===== config.mk =====
export PLATFORM = ihp-sg13g2
export DESIGN_NAME = load_scoreboard
export DESIGN_NICKNAME = d
export VERILOG_FILES = /design/src/rtl/load_scoreboard_pkg.sv /design/src/rtl/tag_cam.sv /design/src/rtl/load_scoreboard.sv
export SDC_FILE = /design/constraint.sdc
export NUM_CORES = 1
export LEC_CHECK = 0
export BUFFER_PORTS_ARGS = -buffer_cell sg13g2_buf_2
export CAP_MARGIN = 20
export CORE_MARGIN = 20
export CORE_UTILIZATION = 30
export CTS_CLUSTER_DIAMETER = 60
export DETAILED_ROUTE_END_ITERATION = 6
export PLACE_DENSITY = 0.54
export RECOVER_POWER = 25
export SLEW_MARGIN = 20
export SYNTH_ARGS = -nofsm -noshare
export SYNTH_HDL_FRONTEND = slang
export SYNTH_HIERARCHICAL = 1
export SYNTH_SLANG_ARGS = --single-unit

===== constraint.sdc =====
create_clock -name clk -period 1.7 [get_ports clk]
set_input_delay 0.17 -clock clk [delete_from_list [all_inputs] [get_ports clk]]
set_output_delay 0.17 -clock clk [all_outputs]
set_load 0.01 [all_outputs]

===== src/rtl/load_scoreboard_pkg.sv =====
// Shared register-address definitions and tag helpers used by the load scoreboard.
package load_scoreboard_pkg;

    localparam int REG_ADDR_W = 5;
    localparam logic [REG_ADDR_W-1:0] REG_ZERO = 5'd0;

    typedef logic [REG_ADDR_W-1:0] reg_addr_t;

    // x0 is never a real dependency, so it can never produce a hit.
    function automatic logic tag_match(input reg_addr_t tag, input reg_addr_t query);
        return (query != REG_ZERO) && (tag == query);
    endfunction

endpackage


===== src/rtl/tag_cam.sv =====
// Fully associative match of one source register against all pending load tags,
// optionally ignoring the head entry that is being written back this cycle.
module tag_cam
    import load_scoreboard_pkg::*;
#(
    parameter int DEPTH = 4,
    parameter int IDX_W = $clog2(DEPTH)
) (
    input  logic [DEPTH-1:0]      valid,
    input  reg_addr_t [DEPTH-1:0] tags,
    input  logic [IDX_W-1:0]      head,
    input  logic                  head_excl,
    input  reg_addr_t             query,
    output logic                  hit
);

    logic [DEPTH-1:0] entry_hit;

    generate
        for (genvar gi = 0; gi < DEPTH; gi++) begin : g_entry
            assign entry_hit[gi] = valid[gi]
                                 && !(head_excl && (head == IDX_W'(gi)))
                                 && tag_match(tags[gi], query);
        end
    endgenerate

    assign hit = |entry_hit;

endmodule


===== src/rtl/load_scoreboard.sv =====
// In-order FIFO of destination registers for loads still in flight through the cache;
// drives the ID-stage load-use stall.
module load_scoreboard
    import load_scoreboard_pkg::*;
#(
    parameter int DEPTH = 4,
    parameter int CNT_W = 3
) (
    input  logic             clk,
    input  logic             reset,
    input  logic             issue_valid,
    input  reg_addr_t        issue_rd,
    input  logic             resp_valid,
    input  reg_addr_t        id_rs1,
    input  reg_addr_t        id_rs2,
    input  logic             id_is_load,
    output logic             stall,
    output logic [CNT_W-1:0] pending_cnt,
    output logic             full,
    output logic             empty,
    output logic             err
);

    localparam int IDX_W = $clog2(DEPTH);

    logic [DEPTH-1:0]      valid_reg;
    reg_addr_t [DEPTH-1:0] tag_reg;
    logic [IDX_W-1:0]      wr_ptr_reg;
    logic [IDX_W-1:0]      rd_ptr_reg;
    logic [CNT_W-1:0]      count_reg;
    logic [CNT_W-1:0]      count_next;
    logic                  full_reg;
    logic                  empty_reg;
    logic                  err_reg;

    logic hit_rs1;
    logic hit_rs2;
    logic push_req;
    logic do_push;
    logic do_pop;
    logic overflow;
    logic underflow;

    tag_cam #(.DEPTH(DEPTH), .IDX_W(IDX_W)) u_cam_rs1 (
        .valid     (valid_reg),
        .tags      (tag_reg),
        .head      (rd_ptr_reg),
        .head_excl (resp_valid),
        .query     (id_rs1),
        .hit       (hit_rs1)
    );

    tag_cam #(.DEPTH(DEPTH), .IDX_W(IDX_W)) u_cam_rs2 (
        .valid     (valid_reg),
        .tags      (tag_reg),
        .head      (rd_ptr_reg),
        .head_excl (resp_valid),
        .query     (id_rs2),
        .hit       (hit_rs2)
    );

    // A load in ID cannot issue into a full table unless a slot frees this cycle.
    assign stall = hit_rs1 | hit_rs2 | (id_is_load & full_reg & ~resp_valid);

    assign do_pop    = resp_valid & (count_reg != '0);
    assign underflow = resp_valid & (count_reg == '0);
    assign push_req  = issue_valid & ~stall;
    assign overflow  = push_req & full_reg & ~do_pop;
    assign do_push   = push_req & ~overflow;

    always_comb begin
        count_next = count_reg;
        case ({do_push, do_pop})
            2'b10:   count_next = count_reg + 1'b1;
            2'b01:   count_next = count_reg - 1'b1;
            default: count_next = count_reg;
        endcase
    end

    always_ff @(posedge clk) begin
        if (reset) begin
            valid_reg  <= '0;
            tag_reg    <= '0;
            wr_ptr_reg <= '0;
            rd_ptr_reg <= '0;
            count_reg  <= '0;
            full_reg   <= 1'b0;
            empty_reg  <= 1'b1;
            err_reg    <= 1'b0;
        end else begin
            // Pop is applied first so a same-slot push while full leaves the entry valid.
            if (do_pop) begin
                valid_reg[rd_ptr_reg] <= 1'b0;
                rd_ptr_reg            <= rd_ptr_reg + 1'b1;
            end
            if (do_push) begin
                valid_reg[wr_ptr_reg] <= 1'b1;
                tag_reg[wr_ptr_reg]   <= issue_rd;
                wr_ptr_reg            <= wr_ptr_reg + 1'b1;
            end
            count_reg <= count_next;
            full_reg  <= (count_next == CNT_W'(DEPTH));
            empty_reg <= (count_next == '0);
            if (overflow || underflow) begin
                err_reg <= 1'b1;
            end
        end
    end

    assign pending_cnt = count_reg;
    assign full        = full_reg;
    assign empty       = empty_reg;
    assign err         = err_reg;

endmodule


After elaboration in Yosys (flattened, before gate mapping)
Index checks and enable logic that the tools add are counted.
{"block": "word_totals", "reg_bits": 34, "latch_bits": 0, "ram_bits": 0, "rom_bits": 0, "out_inout_bits": 7, "wordCells": 100, "mem_count": 0}
{"block": "op_classes", "addsub": 4, "multipliers": 0, "n_div": 0, "magnitude_cmp": 4, "eq_ne": 14, "shifts": 0, "n_mux": 11, "n_bitwise": 17, "reduce_logical": 39}
{"op": "== test 5 bit", "n": 8}
{"op": "logical AND 1 bit", "n": 26}
{"op": "bitwise mux 20 bit", "n": 1}
{"op": "two-way mux 4 bit", "n": 3}
{"op": "demux 5 bit (select 2 bit)", "n": 1}
{"op": "nonzero test 5 bit", "n": 2}
{"op": "AND 1 bit", "n": 8}
{"op": "OR reduction 4 bit", "n": 2}
{"op": "== test 2 bit (second input constant)", "n": 3}
{"op": "logical NOT 3 bit", "n": 2}
{"op": "< comparator 2 x 3 -> 1 bit (second input constant)", "n": 2}
{"op": "one-hot mux 3 bit (2 select lines)", "n": 1}
{"op": "two-way mux 5 bit", "n": 1}
{"op": "adder 2 x 1 -> 2 bit (second input constant)", "n": 2}
{"op": "AND 4 bit", "n": 1}
{"op": "demux 1 bit (select 2 bit)", "n": 2}
{"op": "== test 2 x 1 -> 1 bit (second input constant)", "n": 2}
{"op": ">= comparator 2 x 1 -> 1 bit (second input constant)", "n": 2}
{"op": "logical NOT 1 bit", "n": 4}
{"op": "NOT 1 bit", "n": 4}
{"op": "NOT 4 bit", "n": 1}
{"op": "bitwise OR 4 bit", "n": 1}
{"op": "adder 3 x 1 -> 3 bit (second input constant)", "n": 1}
{"op": "== test 3 bit (second input constant)", "n": 1}
{"op": "6 further kinds", "n": 8}

Depth between registers and ports, before layout
Gate-level depths: netlist of run 1.
{"block": "depth", "ltp_word": 17, "ltp_mapped": 10, "depth_no_buf": 9}

By module
The synthesis of run 1 kept the hierarchy.
{"mod": "load_scoreboard", "instances": 1, "cells_per_inst": 192, "area_each_um2": 3262.3}
{"mod": "tag_cam", "instances": 2, "cells_per_inst": 40, "area_each_um2": 500.7}

Worst setup path after synthesis of run 1
Ideal clock, no wire load.
{"block": "synth_timing", "kind": "flip-flop to flip-flop", "from": "reg rd_ptr_reg[0]", "to": "reg tag_reg[7] (netlist name)", "setup_ns": 0.130, "arrival_ns": 1.254, "required_time_ns": 1.570, "setup_slack_ns": 0.316, "stages_incl_launch_ff": 11, "period_less_slack_ns": 1.384, "path_cell_list": "dfrbpq_1 nand3_1 and4_1 a22oi_1 a22oi_1 nor2_1 nand2_2 nor4_2 buf_8 nand2b_1 a21oi_2"}
{"block": "synth_via", "elab_chain_len": 14}
{"element": "start: declaration", "line_no": "load_scoreboard.sv:29", "source": "logic [IDX_W-1:0] rd_ptr_reg;"}
{"element": "start signal: assignment", "line_no": "load_scoreboard.sv:94", "source": "rd_ptr_reg <= rd_ptr_reg + 1'b1;"}
{"element": "== test 2 x 1 -> 1 bit (tied with other cells)", "line_no": "tag_cam.sv:22", "source": "&& !(head_excl && (head == IDX_W'(gi)))"}
{"element": "logical AND 1 bit", "line_no": "tag_cam.sv:22"}
{"element": "logical NOT 1 bit", "line_no": "tag_cam.sv:22"}
{"element": "logical AND 1 bit", "line_no": "tag_cam.sv:22"}
{"element": "logical AND 1 bit", "line_no": "tag_cam.sv:23", "source": "&& tag_match(tags[gi], query);"}
{"element": "OR reduction 4 bit *", "line_no": "tag_cam.sv:27", "source": "assign hit = |entry_hit;"}
{"element": "net hit_rs1", "line_no": "load_scoreboard.sv:36", "source": "logic hit_rs1;"}
{"element": "bitwise OR 1 bit * (2 in series)", "line_no": "load_scoreboard.sv:63", "source": "assign stall = hit_rs1 | hit_rs2 | (id_is_load & full_reg & ~resp_valid);"}
{"element": "NOT 1 bit *", "line_no": "load_scoreboard.sv:67", "source": "assign push_req = issue_valid & ~stall;"}
{"element": "AND 1 bit *", "line_no": "load_scoreboard.sv:67"}
{"element": "AND 1 bit (2 in series)", "line_no": "load_scoreboard.sv:68", "source": "assign overflow = push_req & full_reg & ~do_pop;"}
{"element": "NOT 1 bit", "line_no": "load_scoreboard.sv:69", "source": "assign do_push = push_req & ~overflow;"}
{"element": "AND 1 bit *", "line_no": "load_scoreboard.sv:69"}
{"element": "end signal: indexed assignment", "line_no": "load_scoreboard.sv:98", "source": "tag_reg[wr_ptr_reg] <= issue_rd;"}
{"element": "end: declaration", "line_no": "load_scoreboard.sv:27", "source": "reg_addr_t [DEPTH-1:0] tag_reg;"}
Mark *: on every way through the listed nets, which the timed path passes. The rest lies on a longest branch.
A chain may end at the register's enable or synchronous reset.

Worst setup path in the final report of run 1
{"block": "layout_timing", "from": "reg rd_ptr_reg[1]", "to": "reg tag_reg[17] (netlist name)"}
The elaborated chain is that of the path after synthesis.

==> metrics.txt, run 1 <==
CP bufs+invs=1; placed wire-length estimate=a little under 7 mm; # rows=30; gpl congestion=0.486; final hold viol count=0; Tcrit/Tclk final=91.5%; r2r setup slk=approximately 0.14 ns; CP peak stage delay=between 0.2 and 0.3 ns; Buffers on Ports=26; Highest Clock Rate=around 0.64 GHz; htree depth=3; Reg clk slew, reported paths=0.04 ns; fraction of layout cells with a size suffix above 1=16.2%; routing usage on Metal4=less than 1%; setup TNS=0 ns; synth cell count leaders=34 x dfrbpq_1, 31 x nand2_1, 23 x nand2b_1, 23 x xnor2_1, 19 x inv_1; Post-route DRC=0; main area contributors after synthesis=dfrbpq_1 39%, xnor2_1 7.8%, a21oi_2 5.8%; Clock Latency Late Sink=around 0.23 ns; Layout area overhead=14.4%; worst-path fanout max=7; initial DRC count=94; Detail Route Antenna Nets=0; Die H=approximately 160 um; yosys warns=5; post-synthesis register bit count=34; worst endpoint data arrival time=~1.7 ns; min Tclk post-route=approximately 1.6 ns; routed wl Metal3=3.68 mm; Max Transition Viols Final=0; initial antenna violation count=0; Synth Instances=approximately 270; Metal3 global-route usage=7.63%; slowest cell on the critical path=dfrbpq_1; Worst Tran Pin Value=approximately 0.24 ns; CTS buffer count=9; post-layout net count=between 300 and 400; Post-CTS Setup Inserts=0; ys flop type=dfrbpq_1; post-synth top area share=approximately two fifths; num ports=27; Ant. Diodes=0; crit-path most repeated cell=a22oi_1; power per cell area=approximately 370 mW/mm2; Yosys cell types=30; Min-Delay Path Class=primary input to flop; filler cell count=around 910; Design Power=between 0.0015 and 0.002 W; Clock Sink Count=34; # setup viols final=0; sequential area share after synthesis=about 40%; Cell Chain, Critical Path=nand3b_1 > and3_1 > a22oi_1 > a22oi_1 > nor2_1 > nand2_2 > nor4_2 > buf_1 > nand2b_1 > a21oi_2; first-pass GRT wire length=13.6 mm; Worst Path Required=between 1.5 and 2 ns; Most Used Layer, Global Route=Metal2; n_taps=0; total gr overflow=0; RSZ-0062 raised after global routing=no; status=finished, final reports clean; Leak Pwr=roughly 550 nW; CTS Buffer Depth=2; Initial Utilization=a little under a third; max FFs per register=20; die area=0.0253 mm2; via count=~2000; DRT Wirelength=8.48 mm; worst vdd ir=0.00606 V; crit start category=flop; Root Buffer=buf_4; Cell Area, Synth=0.00426 mm2; Core Footprint=0.0135 mm2; cell taking the most area after synthesis=dfrbpq_1; multi-input logic area=about 0.0023 mm2; critical path type=flop to flop; Post-Syn Area per Cell=roughly 16 um2; most common cell in the netlist=dfrbpq_1; all-layer global routing usage=between 4 and 5%; GR Layer Usage Metal2=11.9%; vias in the first global route=roughly 2200; Metal4 wire length=approximately 130 um; Reg area=about 0.0017 mm2; crit end category=flop; max-fanout violation count=0; CP delay by family, top=simple AND/OR/NAND/NOR gates; WL/cell=23.7 um; pin count of the biggest net entering global routing=9; Clock Skews=between 0.006 and 0.007 ns; DR pass1 iterations=4; relative slew slack=between 90% and 100%; CTS tree=done; WL Metal2=4.66 mm; DR vias/cell=5.61; Die Wd=159 um; max cap viols=0
kinds of logic after synthesis:
logic type             Yosys count  synth area share [%]
XOR/XNOR                        39                  13.3
AND/OR/NAND/NOR                109                  24.8
flip-flops                      34                  39.1
other                            1                 0.170
multiplexers                     1                 0.426
AO/OA/AOI/OAI                   57                  15.5
buffers and inverters           31                  6.81
per-layer routing:
metal	vias to the layer above	part of all wire (%)
Metal5	-	0
Metal4	0	1.5
Metal3	22	43
Metal2	899	55
Metal1	1083	-
final timing paths:
| kind | start | to | depth (start not counted) |
|---|---|---|---|
| max | rd_ptr_reg[1] | tag_reg[17] | 10 |
| min | reset | pending_cnt[1] | 2 |
| max reg2reg | rd_ptr_reg[1] | tag_reg[17] | 10 |
| min reg2reg | err | err | 2 |
cells in the final DEF (no fill, tap or decap), types with 4 or more instances in the layout:
| cell | netlist | final |
|---|---|---|
| xnor2_1 | 23 | 23 |
| tiehi | 1 | 34 |
| a21oi_2 | 17 | 17 |
| or2_1 | 5 | 5 |
| o21ai_1 | 11 | 11 |
| xor2_1 | 16 | 16 |
| a21oi_1 | 15 | 15 |
| nor4_2 | 6 | 6 |
| nand2b_1 | 23 | 23 |
| buf_1 | 5 | 25 |
| buf_2 | 1 | 24 |
| nor2_1 | 13 | 13 |
| and4_1 | 7 | 7 |
| nor4_1 | 6 | 6 |
| a221oi_1 | 6 | 6 |
| buf_4 | 0 | 9 |
| nand2_1 | 31 | 31 |
| inv_1 | 19 | 25 |
| dfrbpq_1 | 34 | 34 |
| a22oi_1 | 6 | 6 |
| nor2b_1 | 4 | 4 |
stage by stage:
stage | setup WS (ns) | instance area (um2) | instances | hold WS, ns | utilization [%]
after detailed placement | 0.0634 | 4720 | 342 | 0.290 | 35.0
after CTS | 0.109 | 4880 | 357 | 0.0742 | 36.2
after global placement | 0.0682 | 4720 | 342 | 0.282 | 35.0
after global routing | 0.00369 | 4880 | 357 | 0.0676 | 36.1
final | 0.144 | 4880 | 357 | 0.0867 | 36.1
after floorplan | 0.316 | 4500 | 305 | 0.273 | -
what timing repair did:
action,in CTS,in global routing
resized for setup,0,3
hold buffers,0,0
setup endpoints to repair,0,7
cell type report:
type | instances | area share [%]
clock buffers | 9 | 2.68
clock inverters | 6 | 0.669
inverters | 19 | 2.12
multi-input cells | 206 | 47.2
flip-flops and latches | 34 | 34.1
tie cells | 34 | 5.06
repair buffers | 49 | 8.18
report_power, final:
part,internal [W],total (W),switching [W]
logic,0.000111,0.000251,0.000140
clock network,0.000204,0.000409,0.000204
registers,0.00113,0.00117,0.0000307
total,0.00145,0.00183,0.000375
worst register-to-register path: stages (launching register included):
cell	delay, ns
dfrbpq_1	0.25
nand3b_1	0.15
and3_1	0.11
a22oi_1	0.08
a22oi_1	0.10
nor2_1	0.12
nand2_2	0.13
nor4_2	0.16
buf_1	0.17
nand2b_1	0.11
a21oi_2	0.06
(Power assumes the default switching activity.)
==> run 2: changes to the inputs <==
- CELL_PAD_IN_SITES_DETAIL_PLACEMENT: default -> 0
- CELL_PAD_IN_SITES_GLOBAL_PLACEMENT: default -> 1
- PLACE_DENSITY: 0.54 -> 0.63
- SYNTH_HIERARCHICAL: 1 -> default
==> metrics.txt, run 2 <==
CTS Buffer Depth=2; sequential area share after synthesis=between 40% and 50%; worst vdd ir=slightly below 0.005 V; status=complete, but fails checks; max FFs per register=20; main area contributors after synthesis=dfrbpq_1 41%, mux2_1 10%, xnor2_1 9.4%; Yosys cell types=34; Min-Delay Path Class=primary input to flop; Initial Utilization=about a third; n_taps=0; r2r endpoint=empty; Tcrit/Tclk final=100%; Max Transition Viols Final=0; vias in the first global route=slightly below 2000; die area=between 0.02 and 0.025 mm2; Final Hold Slack=between 0.1 and 0.15 ns; via count=1829; max cap viols=0; min Tclk post-route=about 1.7 ns; first-pass GRT wire length=between 10 and 15 mm; Die Wd=156 um; worst-path fanout max=7; RSZ-0062 raised after global routing=yes; Post-route DRC=0; post-synthesis register bit count=34; final instance area=roughly 0.0048 mm2; cell taking the most area after synthesis=dfrbpq_1; Hold Path End=pending_cnt[1]; pin count of the biggest net entering global routing=9; post-synth top area share=around two fifths; crit end category=flop; Reg2Reg Depth=11; hold depth=2; Clock Latency Late Sink=~0.24 ns; DRT Wirelength=between 7 and 8 mm; final hold viol count=0; Cell Area, Synth=0.00404 mm2; # setup viols final=1; gpl congestion=0.466; total gr overflow=0; cts hold-fix bufs=0; critical path type=flop to flop; # rows=29; Highest Clock Rate=between 0.5 and 0.6 GHz; Worst Path Required=~1.8 ns; worst endpoint data arrival time=1.80 ns; start of the worst register-to-register path=rd_ptr_reg[0]; Core Footprint=between 0.01 and 0.015 mm2; Design Power=0.00182 W; routed wl Metal3=approximately 3.3 mm; all-layer global routing usage=around 4.7%; Buffers on Ports=26; num ports=27; CTS tree=done; most common cell in the netlist=dfrbpq_1; commonest non-fill, non-tap cell in the layout=tiehi; Ant. Diodes=0; DR pass1 iterations=4; placed insts=between 300 and 400; Area after DPL=~0.0045 mm2; Metal4 wire length=between 100 and 150 um; Hold Path Origin=reset; Post-Syn Area per Cell=roughly 17 um2; ys flop type=dfrbpq_1; Synth Instances=237; WL/cell=24.4 um; placed wire-length estimate=5.98 mm; max-fanout violation count=0; synth cell count leaders=34 x dfrbpq_1, 26 x xnor2_1, 23 x and2_1, 23 x mux2_1, 16 x xor2_1; DR vias/cell=5.65; Clock Sink Count=34; WL Metal2=about 4.5 mm; crit start category=flop; Root Buffer=buf_4; commonest cells after routing, fill and taps aside=34 x tiehi, 32 x dfrbpq_1, 28 x buf_2; initial DRC count=between 100 and 150; Die H=between 150 and 200 um; relative slew slack=a little under 90%; power per cell area=~380 mW/mm2; post-layout net count=340; r2r setup slk=-0.0009 ns; failing checks=setup timing; htree depth=3; Layout area overhead=18.7%; Leak Pwr=505 nW; initial antenna violation count=0; fraction of layout cells with a size suffix above 1=16.7%; CTS buffer count=9; Worst Setup Slack, final=-0.000874 ns; fin cells=324; Reg clk slew, reported paths=around 0.050 ns; Worst Tran Pin Value=between 0.2 and 0.3 ns; Detail Route Antenna Nets=0; Clock Skews=roughly 0.0064 ns; yosys warns=1
## run 2: cell count changes after synthesis, sizes merged, moves of 6 or more
cell / before / now
nand3: 3 / 14
nand2b: 23 / 3
nand2: 32 / 10
mux2: 1 / 24
and4: 7 / 1
inv: 19 / 13
a21oi: 32 / 11
and2: 2 / 23
## run 2: how the worst max path moves through the flow
| stage | startpoint | endpoint | cells after the start |
|---|---|---|---|
| final | rd_ptr_reg[0] | empty | 11 |
| after global routing | rd_ptr_reg[0] | tag_reg[15] | 11 |
| after CTS | rd_ptr_reg[0] | tag_reg[15] | 10 |
| after detailed placement | rd_ptr_reg[0] | tag_reg[13] | 10 |
| after global placement | rd_ptr_reg[0] | full | 9 |
| after floorplan | rd_ptr_reg[1] | full | 9 |
## run 2: final cells by class
class,instances,area [um2]
multi-input combinational,178,2180
clock buffer,9,131
inverter,13,70.8
tie,34,247
fill,847,7890
sequential,34,1670
timing repair buffer,50,461
clock inverter,6,32.7
## run 2: cells by family after synthesis
group / after synthesis / share of synthesized area, %
XOR/XNOR: 42 / 15.1
AO/OA/AOI/OAI: 28 / 6.65
buffers and inverters: 24 / 6.03
AND/OR/NAND/NOR: 84 / 19.9
flip-flops: 34 / 41.3
multiplexers: 24 / 10.8
other: 1 / 0.180
## run 2: power by group
part | total (W) | switching [W] | internal, W
combinational | 0.000239 | 0.000121 | 0.000117
sequential | 0.00116 | 0.0000245 | 0.00113
clock | 0.000423 | 0.000218 | 0.000205
total | 0.00182 | 0.000364 | 0.00145
## run 2: metal layers
layer,track usage [%],share of wire [%]
Metal4,0,1.6
Metal5,0,0.10
Metal2,12.5,57
Metal3,6.88,42
## run 2: stage by stage
step,worst slack [ns],setup TNS [ns],util [%]
after CTS,0.000132,0,37.1
final,-0.000874,-0.000874,37.8
after global routing,-0.0918,-1.45,37.8
after floorplan,0.119,0,-
after detailed placement,-0.0380,-0.344,35.4
after global placement,-0.0557,-0.543,35.4
## run 2: worst max-delay path, cell delays in order, from the launching register on
cell	delay (ns)
dfrbpq_2	0.20
nand2b_2	0.11
o21ai_1	0.08
buf_2	0.11
nor4_2	0.05
or4_1	0.20
a221oi_1	0.16
buf_2	0.15
buf_8	0.10
mux2_2	0.17
a22oi_1	0.15
a22oi_1	0.08
## run 2: repair_timing
item	CTS	global route
pin swaps	8	10
gates resized for setup	8	7
hold endpoints to repair	0	0
setup buffers	2	5
endpoints found under the setup margin	23	26
==> run 3: changes to the inputs <==
- BUFFER_PORTS_ARGS: -buffer_cell sg13g2_buf_2 -> default
- DONT_BUFFER_PORTS: default -> 1
- PLACE_DENSITY: 0.63 -> 0.55
==> metrics.txt, run 3 (synthesis results as in run 2) <==
status=complete, but fails checks; failing checks=setup timing; max-fanout violation count=0; Min-Delay Path Class=primary input to flop; max cap viols=0; placed wire-length estimate=between 6 and 7 mm; power per cell area=387 mW/mm2; Clock Skews=~0.0076 ns; CTS tree=done; final instance area=0.00459 mm2; worst endpoint data arrival time=1.83 ns; all-layer global routing usage=around 4.9%; final hold viol count=0; # rows=29; DR pass1 iterations=4; relative slew slack=approximately nine tenths; worst vdd ir=0.00395 V; Buffers on Ports=0; die area=0.0243 mm2; WL Metal2=between 4 and 5 mm; min Tclk post-route=1.73 ns; Die Wd=156 um; max FFs per register=20; CTS Buffer Depth=2; Tcrit/Tclk final=102%; # setup viols final=5; crit start category=flop; crit end category=flop; Die H=~160 um; Worst Path Required=~1.8 ns; Detail Route Antenna Nets=0; Root Buffer=buf_4; vias in the first global route=~1900; fraction of layout cells with a size suffix above 1=11.2%; total gr overflow=0; DRT Wirelength=roughly 8.3 mm; Reg clk slew, reported paths=approximately 0.04 ns; slowest cell on the critical path=dfrbpq_2; Clock Sink Count=34; Metal4 wire length=roughly 160 um; num ports=27; initial DRC count=40; Leak Pwr=518 nW; setup TNS=-0.0452 ns; Post-route DRC=0; critical path type=flop to flop; Final Hold Slack=about 0.063 ns; n_taps=0; Ant. Diodes=0; Layout area overhead=13.8%; via count=roughly 1800; Clock Latency Late Sink=between 0.2 and 0.25 ns; htree depth=3; Max Transition Viols Final=0; pin count of the biggest net entering global routing=11; WL/cell=approximately 27 um; commonest cells after routing, fill and taps aside=34 x tiehi, 31 x dfrbpq_1, 26 x xnor2_1; first-pass GRT wire length=12.7 mm; CP peak stage delay=between 0.15 and 0.2 ns; Core Footprint=approximately 0.013 mm2; Worst Setup Slack, final=-0.0297 ns; CTS buffer count=9; gpl congestion=approximately 0.46; Highest Clock Rate=just under 0.6 GHz; placed insts=between 200 and 300; initial antenna violation count=0; routed wl Metal3=3.67 mm; Area after DPL=0.00429 mm2; Placement Setup Slack=-0.0349 ns; post-layout net count=320; worst-path fanout max=6; RSZ-0062 raised after global routing=yes; Cell Chain, Critical Path=nand2b_2 > o21ai_1 > buf_2 > nor4_2 > or4_1 > a221oi_1 > buf_2 > buf_1 > buf_8 > mux2_2 > a22oi_1 > a22oi_1; DR vias/cell=between 5 and 6; Initial Utilization=31.8%; Worst Tran Pin Value=0.252 ns; commonest non-fill, non-tap cell in the layout=tiehi; fin cells=304
run 3: metal layers:
| layer | part of all wire, % | global-route usage (%) | up-vias |
|---|---|---|---|
| Metal5 | 0 | 0 | - |
| Metal4 | 1.9 | 0 | 0 |
| Metal1 | - | - | 934 |
| Metal3 | 44 | 7.62 | 27 |
| Metal2 | 54 | 12.7 | 831 |
run 3: through the flow:
step	power, W	util (%)
3_5_place_dp	0.00136	33.8
5_1_grt	0.00186	36.2
6_report	0.00178	36.2
4_1_cts	0.00179	35.9
3_3_place_gp	0.00136	33.8
2_1_floorplan	0.00132	-
run 3: critical path, delay by kind of cell (launching register included):
kind | cells | cell delay (ns)
AO/OA/AOI/OAI | 4 | 0.47
buffers and inverters | 4 | 0.43
flip-flops | 1 | 0.19
multiplexers | 1 | 0.17
AND/OR/NAND/NOR | 3 | 0.33
run 3: report_power, final:
part | switching, W | internal [W]
combinational | 0.0000977 | 0.000105
clock | 0.000208 | 0.000205
sequential | 0.0000272 | 0.00113
run 3: timing repair:
item,CTS,global route
hold buffers,2,0
hold endpoints to repair,8,0
gates resized for setup,3,10
pin swaps,7,8
endpoints found under the setup margin,20,30
setup buffers,5,1
run 3: final timing paths:
| path | depth (start not counted) | startpoint | end | slack (ns) |
|---|---|---|---|---|
| worst max-delay path | 12 | rd_ptr_reg[0] | empty | -0.03 |
| worst min-delay path | 2 | reset | pending_cnt[2] | 0.06 |
| worst max register to register | 12 | rd_ptr_reg[0] | empty | -0.03 |
| worst min register to register | 2 | valid_reg[1] | valid_reg[1] | 0.32 |
run 3: layout make-up:
class	count	area [um2]
Timing Repair Buffer	30	287
Fill cell	841	8090
Sequential cell	34	1670
Tie cell	34	247
Inverter	13	70.8
Multi-Input combinational cell	178	2150
Clock inverter	6	32.7
Clock buffer	9	131
